### src/rtl/ofdm_spi_pkg.sv
// Shared constants and FSM state type for the OFDM SPI register slave.
package ofdm_spi_pkg;
  localparam int         SPI_FRAME_BITS = 16;
  localparam int         CMD_RW_BIT     = 7;
  localparam int         CMD_SPACE_BIT  = 6;
  localparam logic [5:0] STAT_BASE      = 6'h00;
  localparam logic [3:0] CMD_LAST_BIT   = 4'(SPI_FRAME_BITS / 2 - 1);
  localparam logic [3:0] FRAME_LAST_BIT = 4'(SPI_FRAME_BITS - 1);

  typedef enum logic [1:0] {IDLE, CMD, DATA, DONE} spi_state_e;
endpackage

### src/rtl/spi_in_sync.sv
// Multi-flop synchronizer for one asynchronous SPI pin with edge detection.
module spi_in_sync #(
  parameter int STAGES = 2
) (
  input  logic clk,
  input  logic reset_n,
  input  logic din,
  output logic dout,
  output logic rise,
  output logic fall
);
  logic [STAGES-1:0] sync_q;
  logic              prev_q;

  // Resets to 0 so a chip select held low through reset never looks like a fresh fall.
  always_ff @(posedge clk or negedge reset_n) begin
    if (!reset_n) begin
      sync_q <= '0;
      prev_q <= 1'b0;
    end else begin
      sync_q <= {sync_q[STAGES-2:0], din};
      prev_q <= sync_q[STAGES-1];
    end
  end

  assign dout = sync_q[STAGES-1];
  assign rise = dout & ~prev_q;
  assign fall = ~dout & prev_q;
endmodule

### src/rtl/ofdm_spi_slave_regs.sv
// SPI mode-0 slave with a byte-wide register file and read-only status bytes.
//  state | meaning
//  IDLE  | waiting for chip-select fall
//  CMD   | shifting in the command byte
//  DATA  | shifting write data in / read data out
//  DONE  | frame complete, waiting for chip-select rise
module ofdm_spi_slave_regs
  import ofdm_spi_pkg::*;
#(
  parameter int NUM_REGS    = 8,
  parameter int NUM_STAT    = 4,
  parameter int SYNC_STAGES = 2
) (
  input  logic                  clk,
  input  logic                  reset_n,
  input  logic                  spi_sclk,
  input  logic                  spi_nss,
  input  logic                  spi_mosi,
  output logic                  spi_miso,
  output logic                  spi_miso_oe,
  input  logic [8*NUM_STAT-1:0] stat_in,
  output logic [8*NUM_REGS-1:0] reg_out,
  output logic                  wr_strobe,
  output logic [5:0]            wr_addr
);
  spi_state_e state, state_nxt;
  logic       sclk_rise, sclk_fall, nss_rise, nss_fall, mosi_s;
  logic       unused_sclk_lvl, unused_nss_lvl, unused_mosi_rise, unused_mosi_fall;
  logic [3:0] bit_cnt;
  logic [6:0] rx_shift;
  logic [7:0] rx_byte, cmd, tx_shift, rd_byte, tx_load;
  logic [7:0] regs [NUM_REGS];
  logic       commit_pend, wr_ok;
  logic [5:0] commit_addr;
  logic [7:0] commit_data;

  spi_in_sync #(.STAGES(SYNC_STAGES)) u_sync_sclk (
    .clk(clk), .reset_n(reset_n), .din(spi_sclk),
    .dout(unused_sclk_lvl), .rise(sclk_rise), .fall(sclk_fall));
  spi_in_sync #(.STAGES(SYNC_STAGES)) u_sync_nss (
    .clk(clk), .reset_n(reset_n), .din(spi_nss),
    .dout(unused_nss_lvl), .rise(nss_rise), .fall(nss_fall));
  spi_in_sync #(.STAGES(SYNC_STAGES)) u_sync_mosi (
    .clk(clk), .reset_n(reset_n), .din(spi_mosi),
    .dout(mosi_s), .rise(unused_mosi_rise), .fall(unused_mosi_fall));

  assign rx_byte = {rx_shift, mosi_s};
  assign wr_ok   = !cmd[CMD_SPACE_BIT] && (int'(cmd[5:0]) < NUM_REGS);

  // Read byte is chosen from the command as it completes, so stat_in is sampled here.
  always_comb begin
    rd_byte = 8'h00;
    if (!rx_byte[CMD_SPACE_BIT]) begin
      for (int k = 0; k < NUM_REGS; k++)
        if (rx_byte[5:0] == 6'(k)) rd_byte = regs[k];
    end else begin
      for (int k = 0; k < NUM_STAT; k++)
        if (rx_byte[5:0] == STAT_BASE + 6'(k)) rd_byte = stat_in[8*k +: 8];
    end
    tx_load = rx_byte[CMD_RW_BIT] ? rd_byte : 8'h00;
  end

  always_ff @(posedge clk or negedge reset_n) begin
    if (!reset_n) state <= IDLE;
    else          state <= state_nxt;
  end

  always_comb begin
    state_nxt = state;
    if (nss_rise) begin
      state_nxt = IDLE;
    end else begin
      case (state)
        IDLE:    if (nss_fall) state_nxt = CMD;
        CMD:     if (sclk_rise && bit_cnt == CMD_LAST_BIT) state_nxt = DATA;
        DATA:    if (sclk_rise && bit_cnt == FRAME_LAST_BIT) state_nxt = DONE;
        default: state_nxt = state;
      endcase
    end
  end

  always_ff @(posedge clk or negedge reset_n) begin
    if (!reset_n) begin
      for (int k = 0; k < NUM_REGS; k++) regs[k] <= '0;
      bit_cnt     <= '0;
      rx_shift    <= '0;
      cmd         <= '0;
      tx_shift    <= '0;
      spi_miso    <= 1'b0;
      spi_miso_oe <= 1'b0;
      wr_strobe   <= 1'b0;
      wr_addr     <= '0;
      commit_pend <= 1'b0;
      commit_addr <= '0;
      commit_data <= '0;
    end else begin
      wr_strobe   <= 1'b0;
      commit_pend <= 1'b0;
      if (commit_pend) begin
        for (int k = 0; k < NUM_REGS; k++)
          if (commit_addr == 6'(k)) regs[k] <= commit_data;
        wr_strobe <= 1'b1;
        wr_addr   <= commit_addr;
      end
      if (nss_fall)      spi_miso_oe <= 1'b1;
      else if (nss_rise) spi_miso_oe <= 1'b0;

      if (nss_rise) begin
        bit_cnt  <= '0;
        spi_miso <= 1'b0;
      end else begin
        case (state)
          IDLE: if (nss_fall) begin
            bit_cnt  <= '0;
            rx_shift <= '0;
            spi_miso <= 1'b0;
          end
          CMD: if (sclk_rise) begin
            rx_shift <= rx_byte[6:0];
            bit_cnt  <= bit_cnt + 4'd1;
            if (bit_cnt == CMD_LAST_BIT) begin
              cmd      <= rx_byte;
              tx_shift <= tx_load;
            end
          end
          DATA: begin
            if (sclk_rise) begin
              rx_shift <= rx_byte[6:0];
              bit_cnt  <= bit_cnt + 4'd1;
              if (bit_cnt == FRAME_LAST_BIT && !cmd[CMD_RW_BIT] && wr_ok) begin
                commit_pend <= 1'b1;
                commit_addr <= cmd[5:0];
                commit_data <= rx_byte;
              end
            end
            if (sclk_fall) begin
              spi_miso <= tx_shift[7];
              tx_shift <= {tx_shift[6:0], 1'b0};
            end
          end
          default: ;
        endcase
      end
    end
  end

  for (genvar k = 0; k < NUM_REGS; k++) begin : g_out
    assign reg_out[8*k +: 8] = regs[k];
  end
endmodule

### config.mk
export PLATFORM = asap7
export DESIGN_NAME = ofdm_spi_slave_regs
export DESIGN_NICKNAME = d
export VERILOG_FILES = /design/src/rtl/ofdm_spi_pkg.sv /design/src/rtl/spi_in_sync.sv /design/src/rtl/ofdm_spi_slave_regs.sv
export SDC_FILE = /design/constraint.sdc
export NUM_CORES = 1
export LEC_CHECK = 0
export BUFFER_PORTS_ARGS = -buffer_cell BUFx2_ASAP7_75t_R
export CAP_MARGIN = 20
export CELL_PAD_IN_SITES_DETAIL_PLACEMENT = 0
export CELL_PAD_IN_SITES_GLOBAL_PLACEMENT = 2
export CORE_MARGIN = 1
export CORE_UTILIZATION = 25
export CORNER = BC
export CTS_BUF_LIST = BUFx2_ASAP7_75t_R BUFx4_ASAP7_75t_R BUFx8_ASAP7_75t_R
export DETAILED_ROUTE_END_ITERATION = 8
export PLACE_DENSITY_LB_ADDON = 0.1
export SETUP_SLACK_MARGIN = 5.0
export SLEW_MARGIN = 40
export SYNTH_ARGS = -nofsm -noshare
export SYNTH_HDL_FRONTEND = slang
export SYNTH_SLANG_ARGS = --single-unit
### constraint.sdc
# times in ps, capacitances in fF
create_clock -name clk -period 500 [get_ports clk]
set_input_delay 125 -clock clk [delete_from_list [all_inputs] [get_ports clk]]
set_output_delay 125 -clock clk [all_outputs]
set_load 5 [all_outputs]
### asap7_excerpts/config.mk
# Excerpt of asap7/config.mk
# A value set with ?= is a default, which the design's own settings replace.
export DONT_USE_CELLS          = *x1p*_ASAP7* *xp*_ASAP7*
export DONT_USE_CELLS          += SDF* ICG*
export IO_PLACER_H             ?= M4
export IO_PLACER_V             ?= M5
export PLACE_DENSITY ?= 0.60
export MIN_ROUTING_LAYER       ?= M2
export MIN_CLK_ROUTING_LAYER   ?= M4
export MAX_ROUTING_LAYER       ?= M7
### asap7_excerpts/tech.lef
# Excerpt of asap7/lef/asap7_tech_1x_201209.lef
LAYER M1
  TYPE ROUTING ;
  DIRECTION VERTICAL ;
  PITCH 0.036 ;
  WIDTH 0.018 ;
END M1
LAYER M2
  TYPE ROUTING ;
  DIRECTION HORIZONTAL ;
  WIDTH 0.018 ;
  PITCH 0.045 0.036 ;
END M2
LAYER M3
  TYPE ROUTING ;
  DIRECTION VERTICAL ;
  PITCH 0.036 ;
  WIDTH 0.018 ;
END M3
LAYER M4
  TYPE ROUTING ;
  DIRECTION HORIZONTAL ;
  PITCH 0.048 ;
  WIDTH 0.024 ;
END M4
LAYER M5
  TYPE ROUTING ;
  DIRECTION VERTICAL ;
  PITCH 0.048 ;
  WIDTH 0.024 ;
END M5
LAYER M6
  TYPE ROUTING ;
  DIRECTION HORIZONTAL ;
  PITCH 0.064 ;
  WIDTH 0.032 ;
END M6
LAYER M7
  TYPE ROUTING ;
  DIRECTION VERTICAL ;
  PITCH 0.064 ;
  WIDTH 0.032 ;
  TYPE ROUTING ;
  DIRECTION VERTICAL ;
END M7
# Excerpt of asap7/lef/asap7sc7p5t_28_R_1x_220121a.lef
SITE asap7sc7p5t
  CLASS CORE ;
  SIZE 0.054 BY 0.270 ;
END asap7sc7p5t
### asap7_excerpts/setRC.tcl
# Excerpt of asap7/setRC.tcl
# kohm/um and fF/um, for estimates until the routed wires are extracted.
set_layer_rc -layer M2 -resistance 4.62311E-02 -capacitance 1.84542E-01
set_layer_rc -layer M3 -resistance 3.63251E-02 -capacitance 1.53955E-01
set_layer_rc -layer M4 -resistance 2.03083E-02 -capacitance 1.89434E-01
set_layer_rc -layer M5 -resistance 1.93005E-02 -capacitance 1.71593E-01
set_layer_rc -layer M6 -resistance 1.18619E-02 -capacitance 1.76146E-01
set_layer_rc -layer M7 -resistance 1.25311E-02 -capacitance 1.47030E-01
set_wire_rc -signal -resistance 3.23151E-02 -capacitance 1.73323E-01
set_wire_rc -clock -resistance 5.13971E-02 -capacitance 1.44549E-01
### asap7_excerpts/cells.lib
/* Excerpt of the cell library that the flow read, with its values unchanged. It holds, for a
   selection of cell families, the type with the most total area after synthesis (run 1). Some cells
   of the worst setup path after layout (run 1) are included. Delay tables are given for some arcs
   of that path. Where several tables fit an arc's edges, the slowest sets its delay; tables that
   set no delay on this path are left out. Units and nominal conditions, the same in each file, are
   given once. Other cells, attributes and tables are omitted. */
/* asap7/lib/NLDM/asap7sc7p5t_AO_RVT_FF_nldm_211120.lib.gz */
library (asap7sc7p5t_AO_RVT_FF_nldm_211120) {
  delay_model : table_lookup;
  capacitive_load_unit (1,ff);
  leakage_power_unit : "1pW";
  time_unit : "1ps";
  voltage_unit : "1V";
  nom_temperature : 0;
  nom_voltage : 0.77;
  operating_conditions (PVT_0P77V_0C) {
    process : 1;
    temperature : 0;
    voltage : 0.77;
  }
  lu_table_template (delay_template_7x7_x1) {
    variable_1 : input_net_transition;
    variable_2 : total_output_net_capacitance;
  }
  cell (AO222x2_ASAP7_75t_R) {
    area : 0.17496;
    pin (Y) {
      direction : output;
      function : "(A1 * A2) + (B1 * B2) + (C1 * C2)";
      timing () {
        related_pin : "C2";
        timing_sense : positive_unate;
        timing_type : combinational;
        when : "(A1 * !A2 * B1 * !B2 * C1)";
        cell_fall (delay_template_7x7_x1) {
          index_1 ("5, 10, 20, 40, 80, 160, 320");
          index_2 ("1.44, 2.88, 5.76, 11.52, 23.04, 46.08, 92.16");
          values ( \
            "29.0092, 32.1566, 37.1318, 45.2926, 59.6866, 86.9059, 140.557", \
            "30.2779, 33.4223, 38.4038, 46.5584, 60.9748, 88.1898, 141.841", \
            "32.9546, 36.1021, 41.0944, 49.2824, 63.687, 90.9085, 144.559", \
            "39.0066, 42.1605, 47.1177, 55.2674, 69.6884, 96.9037, 150.564", \
            "48.7795, 52.0101, 57.0509, 65.3513, 79.8479, 107.03, 160.65", \
            "62.9743, 66.4367, 71.716, 80.1436, 94.7447, 121.923, 175.676", \
            "83.0914, 86.9813, 92.9384, 101.735, 116.487, 143.812, 197.578" \
          );
        }
      }
    }
    pin (A1) {
      direction : input;
      capacitance : 0.612009;
    }
    pin (A2) {
      direction : input;
      capacitance : 0.577875;
    }
    pin (B1) {
      direction : input;
      capacitance : 0.608173;
    }
    pin (B2) {
      direction : input;
      capacitance : 0.561761;
    }
    pin (C1) {
      direction : input;
      capacitance : 0.652363;
    }
    pin (C2) {
      direction : input;
      capacitance : 0.609353;
    }
  }
  cell (AOI21x1_ASAP7_75t_R) {
    area : 0.11664;
    leakage_power () {
      value : 80.7926;
    }
    pin (Y) {
      direction : output;
      function : "(!A1 * !B) + (!A2 * !B)";
    }
    pin (A1) {
      direction : input;
      capacitance : 1.23979;
    }
    pin (A2) {
      direction : input;
      capacitance : 1.08977;
    }
    pin (B) {
      direction : input;
      capacitance : 1.24162;
    }
  }
}
/* asap7/lib/NLDM/asap7sc7p5t_INVBUF_RVT_FF_nldm_220122.lib.gz */
library (asap7sc7p5t_INVBUF_RVT_FF_nldm_211120) {
  lu_table_template (delay_template_7x7_x1) {
    variable_1 : input_net_transition;
    variable_2 : total_output_net_capacitance;
  }
  cell (INVx1_ASAP7_75t_R) {
    area : 0.04374;
    pin (Y) {
      direction : output;
      function : "!A";
      timing () {
        related_pin : "A";
        timing_sense : negative_unate;
        timing_type : combinational;
        cell_fall (delay_template_7x7_x1) {
          index_1 ("5, 10, 20, 40, 80, 160, 320");
          index_2 ("0.72, 1.44, 2.88, 5.76, 11.52, 23.04, 46.08");
          values ( \
            "4.69356, 6.37879, 9.72935, 16.3992, 29.7051, 56.2699, 109.458", \
            "5.91043, 7.93671, 11.3697, 17.9746, 31.2557, 57.8164, 110.967", \
            "7.4414, 10.1602, 14.3589, 21.2492, 34.4354, 61.0358, 114.182", \
            "9.35102, 13.0167, 18.6943, 27.2499, 40.9069, 67.4718, 120.526", \
            "11.6061, 16.525, 24.021, 35.6269, 53.035, 80.1167, 133.667", \
            "14.0438, 20.6049, 30.6629, 45.8437, 69.4384, 104.651, 159.314", \
            "15.9662, 24.7547, 38.2493, 58.9832, 90.5531, 137.12, 207.424" \
          );
        }
      }
    }
    pin (A) {
      direction : input;
      capacitance : 0.683716;
    }
  }
}
/* asap7/lib/NLDM/asap7sc7p5t_OA_RVT_FF_nldm_211120.lib.gz */
library (asap7sc7p5t_OA_RVT_FF_nldm_211120) {
  cell (OA21x2_ASAP7_75t_R) {
    area : 0.10206;
    leakage_power () {
      value : 118.393;
    }
    pin (Y) {
      direction : output;
      function : "(A1 * B) + (A2 * B)";
    }
    pin (A1) {
      direction : input;
      capacitance : 0.618357;
    }
    pin (A2) {
      direction : input;
      capacitance : 0.64849;
    }
    pin (B) {
      direction : input;
      capacitance : 0.636321;
    }
  }
}
/* asap7/lib/NLDM/asap7sc7p5t_SIMPLE_RVT_FF_nldm_211120.lib.gz */
library (asap7sc7p5t_SIMPLE_RVT_FF_nldm_250407) {
  lu_table_template (delay_template_7x7) {
    variable_1 : input_net_transition;
    variable_2 : total_output_net_capacitance;
  }
  cell (OR4x1_ASAP7_75t_R) {
    area : 0.10206;
    pin (Y) {
      direction : output;
      function : "(A) + (B) + (C) + (D)";
      timing () {
        related_pin : "C";
        timing_sense : positive_unate;
        timing_type : combinational;
        cell_fall (delay_template_7x7) {
          index_1 ("5, 10, 20, 40, 80, 160, 320");
          index_2 ("0.72, 1.44, 2.88, 5.76, 11.52, 23.04, 46.08");
          values ( \
            "25.011, 27.8934, 32.5978, 40.5182, 54.6336, 81.568, 134.871", \
            "25.9044, 28.7735, 33.4832, 41.4054, 55.5268, 82.4623, 135.765", \
            "27.6714, 30.5369, 35.2469, 43.1719, 57.2928, 84.2386, 137.544", \
            "30.6466, 33.6204, 38.3894, 46.3987, 60.5524, 87.5018, 140.802", \
            "35.292, 38.3431, 43.2666, 51.441, 65.8672, 92.9728, 146.29", \
            "43.4682, 46.7068, 51.8352, 60.2463, 74.8031, 102.075, 155.58", \
            "58.0273, 61.5575, 67.1063, 75.9418, 90.8791, 118.162, 171.656" \
          );
        }
      }
    }
    pin (A) {
      direction : input;
      capacitance : 0.65693;
    }
    pin (B) {
      direction : input;
      capacitance : 0.613645;
    }
    pin (C) {
      direction : input;
      capacitance : 0.612334;
    }
    pin (D) {
      direction : input;
      capacitance : 0.630443;
    }
  }
}
/* asap7/lib/NLDM/asap7sc7p5t_SEQ_RVT_FF_nldm_220123.lib */
library (asap7sc7p5t_SEQ_RVT_FF_nldm_220123) {
  cell (DFFASRHQNx1_ASAP7_75t_R) {
    area : 0.37908;
    leakage_power () {
      value : 190.671;
    }
    pin (QN) {
      direction : output;
      function : "IQN";
    }
    pin (CLK) {
      direction : input;
      capacitance : 0.503152;
    }
    pin (D) {
      direction : input;
      capacitance : 0.623429;
    }
    pin (RESETN) {
      direction : input;
      capacitance : 0.802909;
    }
    pin (SETN) {
      direction : input;
      capacitance : 1.16446;
    }
    ff (IQN,IQNN) {
      clear : "!SETN";
      clocked_on : "CLK";
      next_state : "!D";
      preset : "!RESETN";
    }
  }
}
Use of the excerpt's cells after synthesis (run 1)
cells by type
  cell type         number  area (µm²)
  DFFASRHQNx1       125     47.385
  OA21x2            56      5.715
  AOI21x1           45      5.249
  INVx1             92      4.024
  OR4x1             16      1.633
  AO222x2           7       1.225
  other types (35)  314     31.741
  all cells         655     96.972

Slew, load and delay along the final worst setup path (run 1)
Extracted parasitics: loads include the wires, and delays are computed at the effective capacitance, not at the whole load.

launch
  kind = register to register
  launch clock arrival = 58.7 ps

arc by arc
  cell type    pins       edge in and out  input wire delay (ps)  slew at the input (ps)  load (fF)  cell delay (ps)
  DFFASRHQNx1  CLK to QN  rise to rise     0.0                    11.9                    17.23      88.3
  INVx1        A to Y     rise to fall     1.6                    115.0                   10.11      54.3
  AND3x1       A to Y     fall to fall     1.5                    79.8                    10.85      44.5
  AO222x2      C2 to Y    fall to fall     0.7                    61.2                    1.74       44.7
  OR4x1        C to Y     fall to fall     0.4                    13.0                    2.11       31.3
  AO21x1       A1 to Y    fall to fall     0.5                    18.0                    0.65       17.8

end of the path
  arrival time = 344.4 ps
  required time = 553.4 ps
  setup slack = 209.0 ps

==> results of run 1 <==
==> worst max-delay path: stages, from the launching register on <==
cell and delay, ps:
DFFASRHQNx1 88, INVx1 54, AND3x1 44, AO222x2 45, OR4x1 31, AO21x1 18
==> cell type report <==
cell class	instances	area (µm²)	share of cell area, %
repair buffers	111	8.43	7.35
clock buffers	22	3.67	3.21
multi-input cells	384	40.8	35.6
flip-flops and latches	125	47.4	41.3
tie cells	125	5.47	4.77
inverters	94	4.20	3.66
well taps	144	4.20	3.66
clock inverters	7	0.481	0.420
==> cells in the mapped netlist <==
| cell type | number |
|---|---|
| AOI21x1 | 45 |
| OAI21x1 | 15 |
| OA211x2 | 2 |
| AO221x1 | 9 |
| INVx3 | 1 |
| INVx5 | 1 |
| AO21x1 | 19 |
| XNOR2x1 | 1 |
| MAJx2 | 1 |
| BUFx2 | 28 |
| BUFx6f | 8 |
| BUFx4f | 2 |
| OA33x2 | 1 |
| AO32x1 | 3 |
| AND4x2 | 1 |
| OAI22x1 | 12 |
| AOI22x1 | 1 |
| OR3x1 | 11 |
| NAND2x1 | 58 |
| NAND2x2 | 2 |
| AND5x1 | 3 |
| AO222x2 | 7 |
| OR4x1 | 16 |
| DFFASRHQNx1 | 125 |
| AND5x2 | 4 |
| XOR2x2 | 1 |
| AND4x1 | 20 |
| OA222x2 | 2 |
| BUFx3 | 13 |
| NOR2x1 | 6 |
| AND3x1 | 59 |
| TIEHIx1 | 1 |
| INVx1 | 92 |
| AND2x4 | 1 |
| NOR2x2 | 1 |
| AND2x2 | 16 |
| NOR3x1 | 1 |
| OR5x1 | 8 |
| AO33x2 | 1 |
| OA21x2 | 56 |
| NAND3x1 | 1 |
==> routing by layer <==
metal | vias to the layer above | part of all wire, % | GRT usage [%]
M2 | 4251 | 42 | 17.8
M1 | 2543 | - | -
M5 | 0 | 1.8 | 1.55
M7 | - | 0 | 0
M3 | 385 | 48 | 14.6
M6 | 0 | 0 | 0
M4 | 56 | 8.2 | 2.98
==> flip-flops by register name, indices dropped and copies added (netlist names) <==
| register | flops |
|---|---|
| u_sync_nss.sync_q | 2 |
| state | 2 |
| bit_cnt | 4 |
| u_sync_nss.prev_q | 1 |
| spi_miso | 1 |
| commit_pend | 1 |
| reg_out | 64 |
| u_sync_sclk.prev_q | 1 |
| tx_shift | 8 |
| commit_data | 8 |
| wr_strobe | 1 |
| spi_miso_oe | 1 |
| wr_addr | 6 |
| rx_shift | 7 |
| u_sync_mosi.sync_q | 2 |
| commit_addr | 6 |
| u_sync_sclk.sync_q | 2 |
| cmd | 8 |
==> layout by cell type, fill, tap and decap left out, types with 2 or more instances in the layout <==
master / Yosys / final
DFFASRHQNx1: 125 / 125
TIEHIx1: 1 / 125
BUFx2: 28 / 109
INVx1: 92 / 92
AND3x1: 59 / 59
NAND2x1: 58 / 58
OA21x2: 56 / 56
AOI21x1: 45 / 45
AND4x1: 20 / 20
BUFx8: 0 / 20
AO21x1: 19 / 19
OR4x1: 16 / 16
AND2x2: 16 / 16
OAI21x1: 15 / 15
OAI22x1: 12 / 12
OR3x1: 11 / 11
AO221x1: 9 / 9
OR5x1: 8 / 8
AO222x2: 7 / 7
NOR2x1: 6 / 6
AND5x2: 4 / 4
INVx2: 0 / 4
AND5x1: 3 / 3
AO32x1: 3 / 3
OA211x2: 2 / 2
INVx3: 1 / 2
OA222x2: 2 / 2
NAND2x2: 2 / 2
INVx4: 0 / 2
==> final timing paths <==
path                                        from                     to  slack (ps)
min in group asynchronous                reset_n             wr_addr[3]          74
min                        u_sync_sclk.sync_q[0]  u_sync_sclk.sync_q[1]          31
max in group asynchronous                reset_n               state[0]         313
max reg2reg                          rx_shift[0]            tx_shift[1]         209
min reg2reg                u_sync_sclk.sync_q[0]  u_sync_sclk.sync_q[1]          31
max                                  rx_shift[0]            tx_shift[1]         209
==> through the flow <==
step                      worst slack, ps  cells  utilization (%)  power, µW
after floorplan                       302    779                -        329
after global placement                215    982             28.8        348
after detailed placement              217    982             28.8        348
after CTS                             213   1011             29.9        693
after global routing                  203   1012             30.0        714
final                                 209   1012             30.0        688
==> power by group <==
group          internal, µW  total (µW)  switching (µW)  leakage [µW]
registers               230         248            18.6        0.0127
logic                  33.1        96.4            63.2        0.0416
clock network           194         343             149       0.00347
==> cell families (layout without fill, tap and decap cells) <==
family                     count (synthesis)  count (layout)  synth area share [%]
AOI/OAI and AO/OA                        173             173                  20.7
and+or+nand+nor                          208             208                  20.9
DFF                                      125             125                  48.9
adders and majority gates                  1               1                 0.135
buffers and inverters                    145             234                  9.05
other                                      1             125                0.0451
xor gates and xnor gates                   2               2                 0.346
==> impl_metrics.toml, run 1 <==
[hold_path]
worstHoldPathCells = 1
min_path_type = "reg -> reg"

[pwr]
ir_drop_v = 0.00216
powerDensity_nw_per_um2 = 6000
leakage_uw = 0.0577

[yosys]
synth_seq_cells = 125
ys_seq_area_share_pct = 48.9
yosysUniqueCellTypes = 41
synth_warnings = 1
syn_inst = 655
yosys.area.top_type_share_pct = 48.9
synth_area_leaders = "DFFASRHQNx1, OA21x2, AOI21x1"
yosysTopAreaCell = "DFFASRHQNx1"
synthesis.area_um2 = 97.0
synth.avg_cell_area_um2 = 0.148

[global_routing]
grt_pass1_vias = 6463
grt_max_degree = 96
grt_first_pass_wirelength_mm = 4.27
grt_overflow = 0
grtUsageTotal_pct = 7.55

[cells_and_area]
nets = 895
fillers = 1839
drive_gt1_share_pct = 27.4
n_antenna_cell = 0
fin_area_um2 = 115
area_growth_pct = 18.2

[setup_path]
path_class = "reg -> reg"
cp-start-kind = "flop"
cp.required_ps = 553
crit_path_end_kind = "flop"
reg2regPathDepth = 5
cp_max_fo = 19
cp.arrival_ps = 344

[clock_tree]
cts.sinks = 125
cts_inserted_buffers = 17
cts_setup_buffers = 0
cts_buffer_depth = 2
cts_tree = "built"
postCtsHoldBufs = 0
post_cts_resized = 0
insertion_delay_ps = 60
root_buffer = "BUFx4"
clkSlewWorstSetupHoldPaths_ps = 13
cts.htree.levels = 4

[sta]
max_clock_freq_mhz = 3440
whs_ps = 30.9
rsz0062_at_grt = "false"
finalSetupTns_ps = 0
min_period_ps = 291
period_share_pct = 58.2
slew_viol_final = 0
slew_headroom_pct = 50.3
setup_viol = 0
hold_viol_final = 0
fin_skew_ps = 4.43
tightestPinTransition_ps = 159

[die]
core_region_area_um2 = 382
die_x_um = 21.7
rows = 72
io_pins = 110
die_h_um = 21.7
start_util_pct = 25.4
die_area_um2 = 471

[placed_design]
gp_congestion = 0.548
hpwl_mm = 2.17
place_area_um2 = 110
port_buffers = 109

[route]
wl_m3_mm = 1.40
wl_per_cell_um = 2.90
viasPerCell = 7.15
ant_nets = 0
drc = 0
drtIter0Drc = 188
m2_length_mm = 1.24
m4WireLength_um = 240
drt_first_pass_iters = 5
wirelength_mm = 2.94
num_vias = 7235

[job]
drv_cap = 0

[outcome]
outcome = "complete, no violations"
Note: power is estimated with default switching activity, not from simulation.
==> inputs of run 2 (changes only) <==
==> constraint.sdc (replaced) <==
# times in ps, capacitances in fF
create_clock -name clk -period 250 [get_ports clk]
set_input_delay 62.5 -clock clk [delete_from_list [all_inputs] [get_ports clk]]
set_output_delay 62.5 -clock clk [all_outputs]
set_load 5 [all_outputs]
==> run 2 against run 1 <==
Net effect: global-route usage up 0.13 points; largest power group unchanged; flip-flop and latch count unchanged; critical path type unchanged; cell count up 2.9%; die area unchanged; first-iteration DRC count down 18%; total power up 100%; clock-buffer cell count down 4; via count up 2.6%; register-to-register slack worse by 190 ps.
==> impl_metrics.toml, run 2 (synthesized netlist as in run 1, its figures left out) <==
[outcome]
outcome = "complete, no violations"

[clock_tree]
cts.sinks = 125
cts_buffer_depth = 2
cts_setup_buffers = 0
clkSlewWorstSetupHoldPaths_ps = 13
post_cts_resized = 0
postCtsHoldBufs = 3
cts_inserted_buffers = 17
cts_tree = "built"
root_buffer = "BUFx4"
cts.htree.levels = 4
insertion_delay_ps = 61

[cells_and_area]
area_growth_pct = 20.3
mostFrequentLayoutCells = "DFFASRHQNx1, TIEHIx1, BUFx2"
n_antenna_cell = 0
fillers = 1854
drive_gt1_share_pct = 29.8
largest_register_ff_count = 64
nets = 921

[setup_path]
max_stage_delay_ps = 62
cp.required_ps = 295
crit_chain = "AND4x2 -> BUFx3 -> AND4x1 -> OR4x1 -> OR4x1 -> AO21x1"
cp.arrival_ps = 278
cpMostUsedCell = "OR4x1"
cp_max_fo = 13
cp_slowest_cell = "DFFASRHQNx1"
crit_path_end_kind = "flop"
path_class = "reg -> reg"
cp-start-kind = "flop"

[hold_path]
min_path_type = "in -> async"

[pwr]
leakage_uw = 0.0600
ir_drop_v = 0.00366
powerDensity_nw_per_um2 = 11900

[global_routing]
grt_overflow = 0
grt_max_degree = 38
grtUsageTotal_pct = 7.68
grt_first_pass_wirelength_mm = 4.33
grt_pass1_vias = 6586

[die]
core_region_area_um2 = 382
rows = 72
die_x_um = 21.7
io_pins = 110
die_h_um = 21.7
start_util_pct = 25.4
die_area_um2 = 471

[placed_design]
dpl_worst_slack_ps = 24.2
port_buffers = 109
gp_congestion = 0.562
hpwl_mm = 2.26

[route]
drc = 0
drt_first_pass_iters = 4
num_vias = 7422
wl_per_cell_um = 2.87
wl_m3_mm = 1.41
ant_nets = 0
m4WireLength_um = 232
m2_length_mm = 1.29
drtIter0Drc = 154
viasPerCell = 7.13
wirelength_mm = 2.99

[sta]
slew_viol_final = 0
period_share_pct = 93.2
fin_ws_ps = 17.1
rsz0062_at_grt = "false"
max_clock_freq_mhz = 4290
finalSetupTns_ps = 0
setup_viol = 0
min_period_ps = 233
tightestPinTransition_ps = 121
hold_viol_final = 0
slew_headroom_pct = 62.3
fin_skew_ps = 3.93

[job]
drv_cap = 0
[run 2: changes by cell type in the layout (fill, tap and decap cells not counted)]
cell	before	now
BUFx3	1	25
INVx3	2	7
BUFx8	20	17
INVx5	1	4
BUFx2	109	111
INVx2	4	2
BUFx16f	1	0
INVx4	2	3
[run 2: report_power, final]
group          internal, µW  switching (µW)
sequential              459            24.6
combinational          76.0             139
clock                   348             335
[run 2: final cells by class]
class / count / area (µm²) / area share (%)
flip-flops and latches: 125 / 47.4 / 40.6
multi-input cells: 384 / 40.8 / 35.0
repair buffers: 137 / 10.4 / 8.94
tie cells: 125 / 5.47 / 4.69
inverters: 94 / 4.20 / 3.60
well taps: 144 / 4.20 / 3.60
clock buffers: 18 / 3.08 / 2.64
clock inverters: 14 / 1.12 / 0.963
[run 2: final timing paths]
kind	start	to	slack [ps]	cells past startpoint
max	rx_shift[2]	tx_shift[5]	17	6
min	reset_n	wr_addr[3]	8	1
max reg2reg	rx_shift[2]	tx_shift[5]	17	6
min reg2reg	u_sync_sclk.sync_q[0]	u_sync_sclk.sync_q[1]	28	1
max in group asynchronous	reset_n	reg_out[10]	160	2
min in group clk	spi_mosi	u_sync_mosi.sync_q[0]	12	2
[run 2: routing by layer]
layer	share of wire (%)	track usage (%)	vias up
M7	0	0	-
M1	-	-	2598
M2	43	18.5	4339
M6	0	0	0
M5	1.9	1.66	0
M4	7.8	2.69	64
M3	47	14.8	421
[run 2: per-stage QoR]
| stage | utilization (%) | cells | hold slack, ps | power [µW] | instance area, µm² |
|---|---|---|---|---|---|
| final | 30.5 | 1041 | 7.65 | 1380 | 117 |
| after global routing | 30.5 | 1041 | 6.09 | 1440 | 117 |
| after CTS | 30.5 | 1041 | 8.64 | 1400 | 117 |
| after detailed placement | 29.4 | 1006 | 31.4 | 708 | 112 |
| after floorplan | - | 779 | 30.8 | 658 | 102 |
| after global placement | 29.4 | 1006 | 31.0 | 707 | 112 |
[run 2: worst max-delay path: cells and delay by family, from the launching register on]
family          cells  cell delay (ps)
simple gates        4              109
compound gates      1               14
flops               1               62
buf+inv             1               27
==> inputs of run 3 (changes only) <==
--- a/config.mk
+++ b/config.mk
@@ -5,6 +5,7 @@
 export SDC_FILE = /design/constraint.sdc
 export NUM_CORES = 1
 export LEC_CHECK = 0
+export ABC_AREA = 1
 export BUFFER_PORTS_ARGS = -buffer_cell BUFx2_ASAP7_75t_R
 export CAP_MARGIN = 20
 export CELL_PAD_IN_SITES_DETAIL_PLACEMENT = 0
==> run 3 against run 2 <==
Net effect: critical endpoint is now tx_shift[0]; critical path type unchanged; highest routed layer unchanged; clock skew fell by 0.095 ps; worst hold slack improved by 1.7 ps; cell count rose by 7.7%.
==> impl_metrics.toml, run 3 <==
[sta]
slew_headroom_pct = 59.6
whs_ps = 9.37
max_clock_freq_mhz = 4480
hold_viol_final = 0
tightestPinTransition_ps = 129
setup_viol = 0
fin_skew_ps = 3.83
min_period_ps = 223
rsz0062_at_grt = "false"
finalSetupTns_ps = 0
slew_viol_final = 0
period_share_pct = 89.3

[cells_and_area]
n_antenna_cell = 0
nets = 999
area_growth_pct = 22.0
drive_gt1_share_pct = 23.6
layout_commonest_cell = "NOR2x1"
mostFrequentLayoutCells = "NOR2x1, DFFASRHQNx1, TIEHIx1"
largest_register_ff_count = 64

[yosys]
yosysTopAreaCell = "DFFASRHQNx1"
yosys.area.top_type_share_pct = 47.7
syn_inst = 710
synth_most_common_cell = "NOR2x1"
synth.avg_cell_area_um2 = 0.140
synth_seq_cells = 125
yosysUniqueCellTypes = 34
synthTopCellsByCount = "NOR2x1, DFFASRHQNx1, INVx1, AO21x1, OAI21x1"
synthFlopType = "DFFASRHQNx1"
ys_seq_area_share_pct = 47.7
synth_area_leaders = "DFFASRHQNx1, NOR2x1, AO21x1"
synthesis.area_um2 = 99.3
async_flop_share_pct = 100
synth_warnings = 1

[outcome]
outcome = "complete, no violations"

[clock_tree]
cts_inserted_buffers = 17
postCtsHoldBufs = 4
cts_buffer_depth = 2
post_cts_resized = 0
clkSlewWorstSetupHoldPaths_ps = 12
cts.sinks = 125
root_buffer = "BUFx4"
insertion_delay_ps = 60
cts_setup_buffers = 0
cts_tree = "built"
cts.htree.levels = 4

[global_routing]
grt_overflow = 0
grtUsageTotal_pct = 7.56
grt_max_degree = 37
grt_pass1_vias = 6381
grt_first_pass_wirelength_mm = 4.23

[die]
io_pins = 110
rows = 73
start_util_pct = 25.3
core_region_area_um2 = 392
die_h_um = 21.9
die_x_um = 21.9
die_area_um2 = 481

[route]
wl_m3_mm = 1.33
ant_nets = 0
viasPerCell = 6.30
wirelength_mm = 2.95
drt_first_pass_iters = 3
drc = 0
num_vias = 7061
m4WireLength_um = 135
wl_per_cell_um = 2.63
m2_length_mm = 1.40
drtIter0Drc = 142

[setup_path]
cp.arrival_ps = 268
crit_path_end_kind = "flop"
cp_max_fo = 12
cp-start-kind = "flop"
cp.required_ps = 295
path_class = "reg -> reg"

[placed_design]
hpwl_mm = 2.30
port_buffers = 109
gp_congestion = 0.551

[pwr]
power.total_uw = 2310
leakage_uw = 0.0581
powerDensity_nw_per_um2 = 19000
ir_drop_v = 0.00563

[hold_path]
min_path_type = "in -> async"

[job]
drv_cap = 0
run 3: cell count changes after synthesis, sizes merged, moves of 24 or more:
cell   change
AO21      +69
INV       +28
OA21      -36
AND3      -38
NAND3     +24
NAND2     -25
NOR2     +131
run 3: path summary, 6_finish.rpt:
check                                            from                    end  slack [ps]  cells after the start
worst max-delay path                      rx_shift[1]            tx_shift[0]          27                      8
worst min register to register  u_sync_sclk.sync_q[0]  u_sync_sclk.sync_q[1]          31                      1
worst max register to register            rx_shift[1]            tx_shift[0]          27                      8
max in group asynchronous                     reset_n            reg_out[36]         174                      3
worst min-delay path                          reset_n         commit_addr[5]           9                      2
min in group clk                             spi_sclk  u_sync_sclk.sync_q[0]          13                      2
run 3: logic make-up after synthesis:
kind of cell    count (synthesis)  share of synthesized area, %
compound gates                183                          18.9
xor+xnor                        1                         0.162
fa+ha+maj                       1                         0.132
buf+inv                       151                          8.28
flops                         125                          47.7
other cells                     1                        0.0441
simple gates                  248                          24.7
run 3: final cells by class:
type / instances / area [µm²]
Clock buffer: 21 / 3.60
Clock inverter: 11 / 0.787
Fill cell: 2011 / 271
Inverter: 122 / 5.48
Multi-Input combinational cell: 433 / 43.6
Sequential cell: 125 / 47.4
Tap cell: 146 / 4.26
Tie cell: 125 / 5.47
Timing Repair Buffer: 138 / 10.6
run 3: routing by layer:
layer / part of all wire (%) / global-route usage, %
M2: 48 / 19.4
M5: 2.7 / 2.11
M3: 45 / 13.7
M6: 0 / 0
M4: 4.6 / 1.92
M7: 0 / 0
run 3: metrics by stage:
stage | utilization [%] | worst slack, ps | cells | area, µm²
CTS | 30.9 | 25.6 | 1121 | 121
global placement | 29.7 | 30.3 | 1085 | 116
finish | 30.9 | 26.8 | 1121 | 121
global route | 30.9 | 18.8 | 1121 | 121
floorplan | - | 48.8 | 834 | 105
detailed placement | 29.7 | 29.8 | 1085 | 116
run 3: power breakdown:
part	switching [µW]	leakage, µW	internal (µW)
Sequential	77.3	0.0129	575
Clock	319	0.00364	391
Combinational	599	0.0416	344
run 3: critical path, cell delays in order, from the launching register on:
cell	delay [ps]
DFFASRHQNx1	58
AND2x4	28
BUFx3	25
NAND2x2	19
INVx1	21
NAND2x1	11
NAND3x1	14
NOR3x1	14
OAI21x1	10
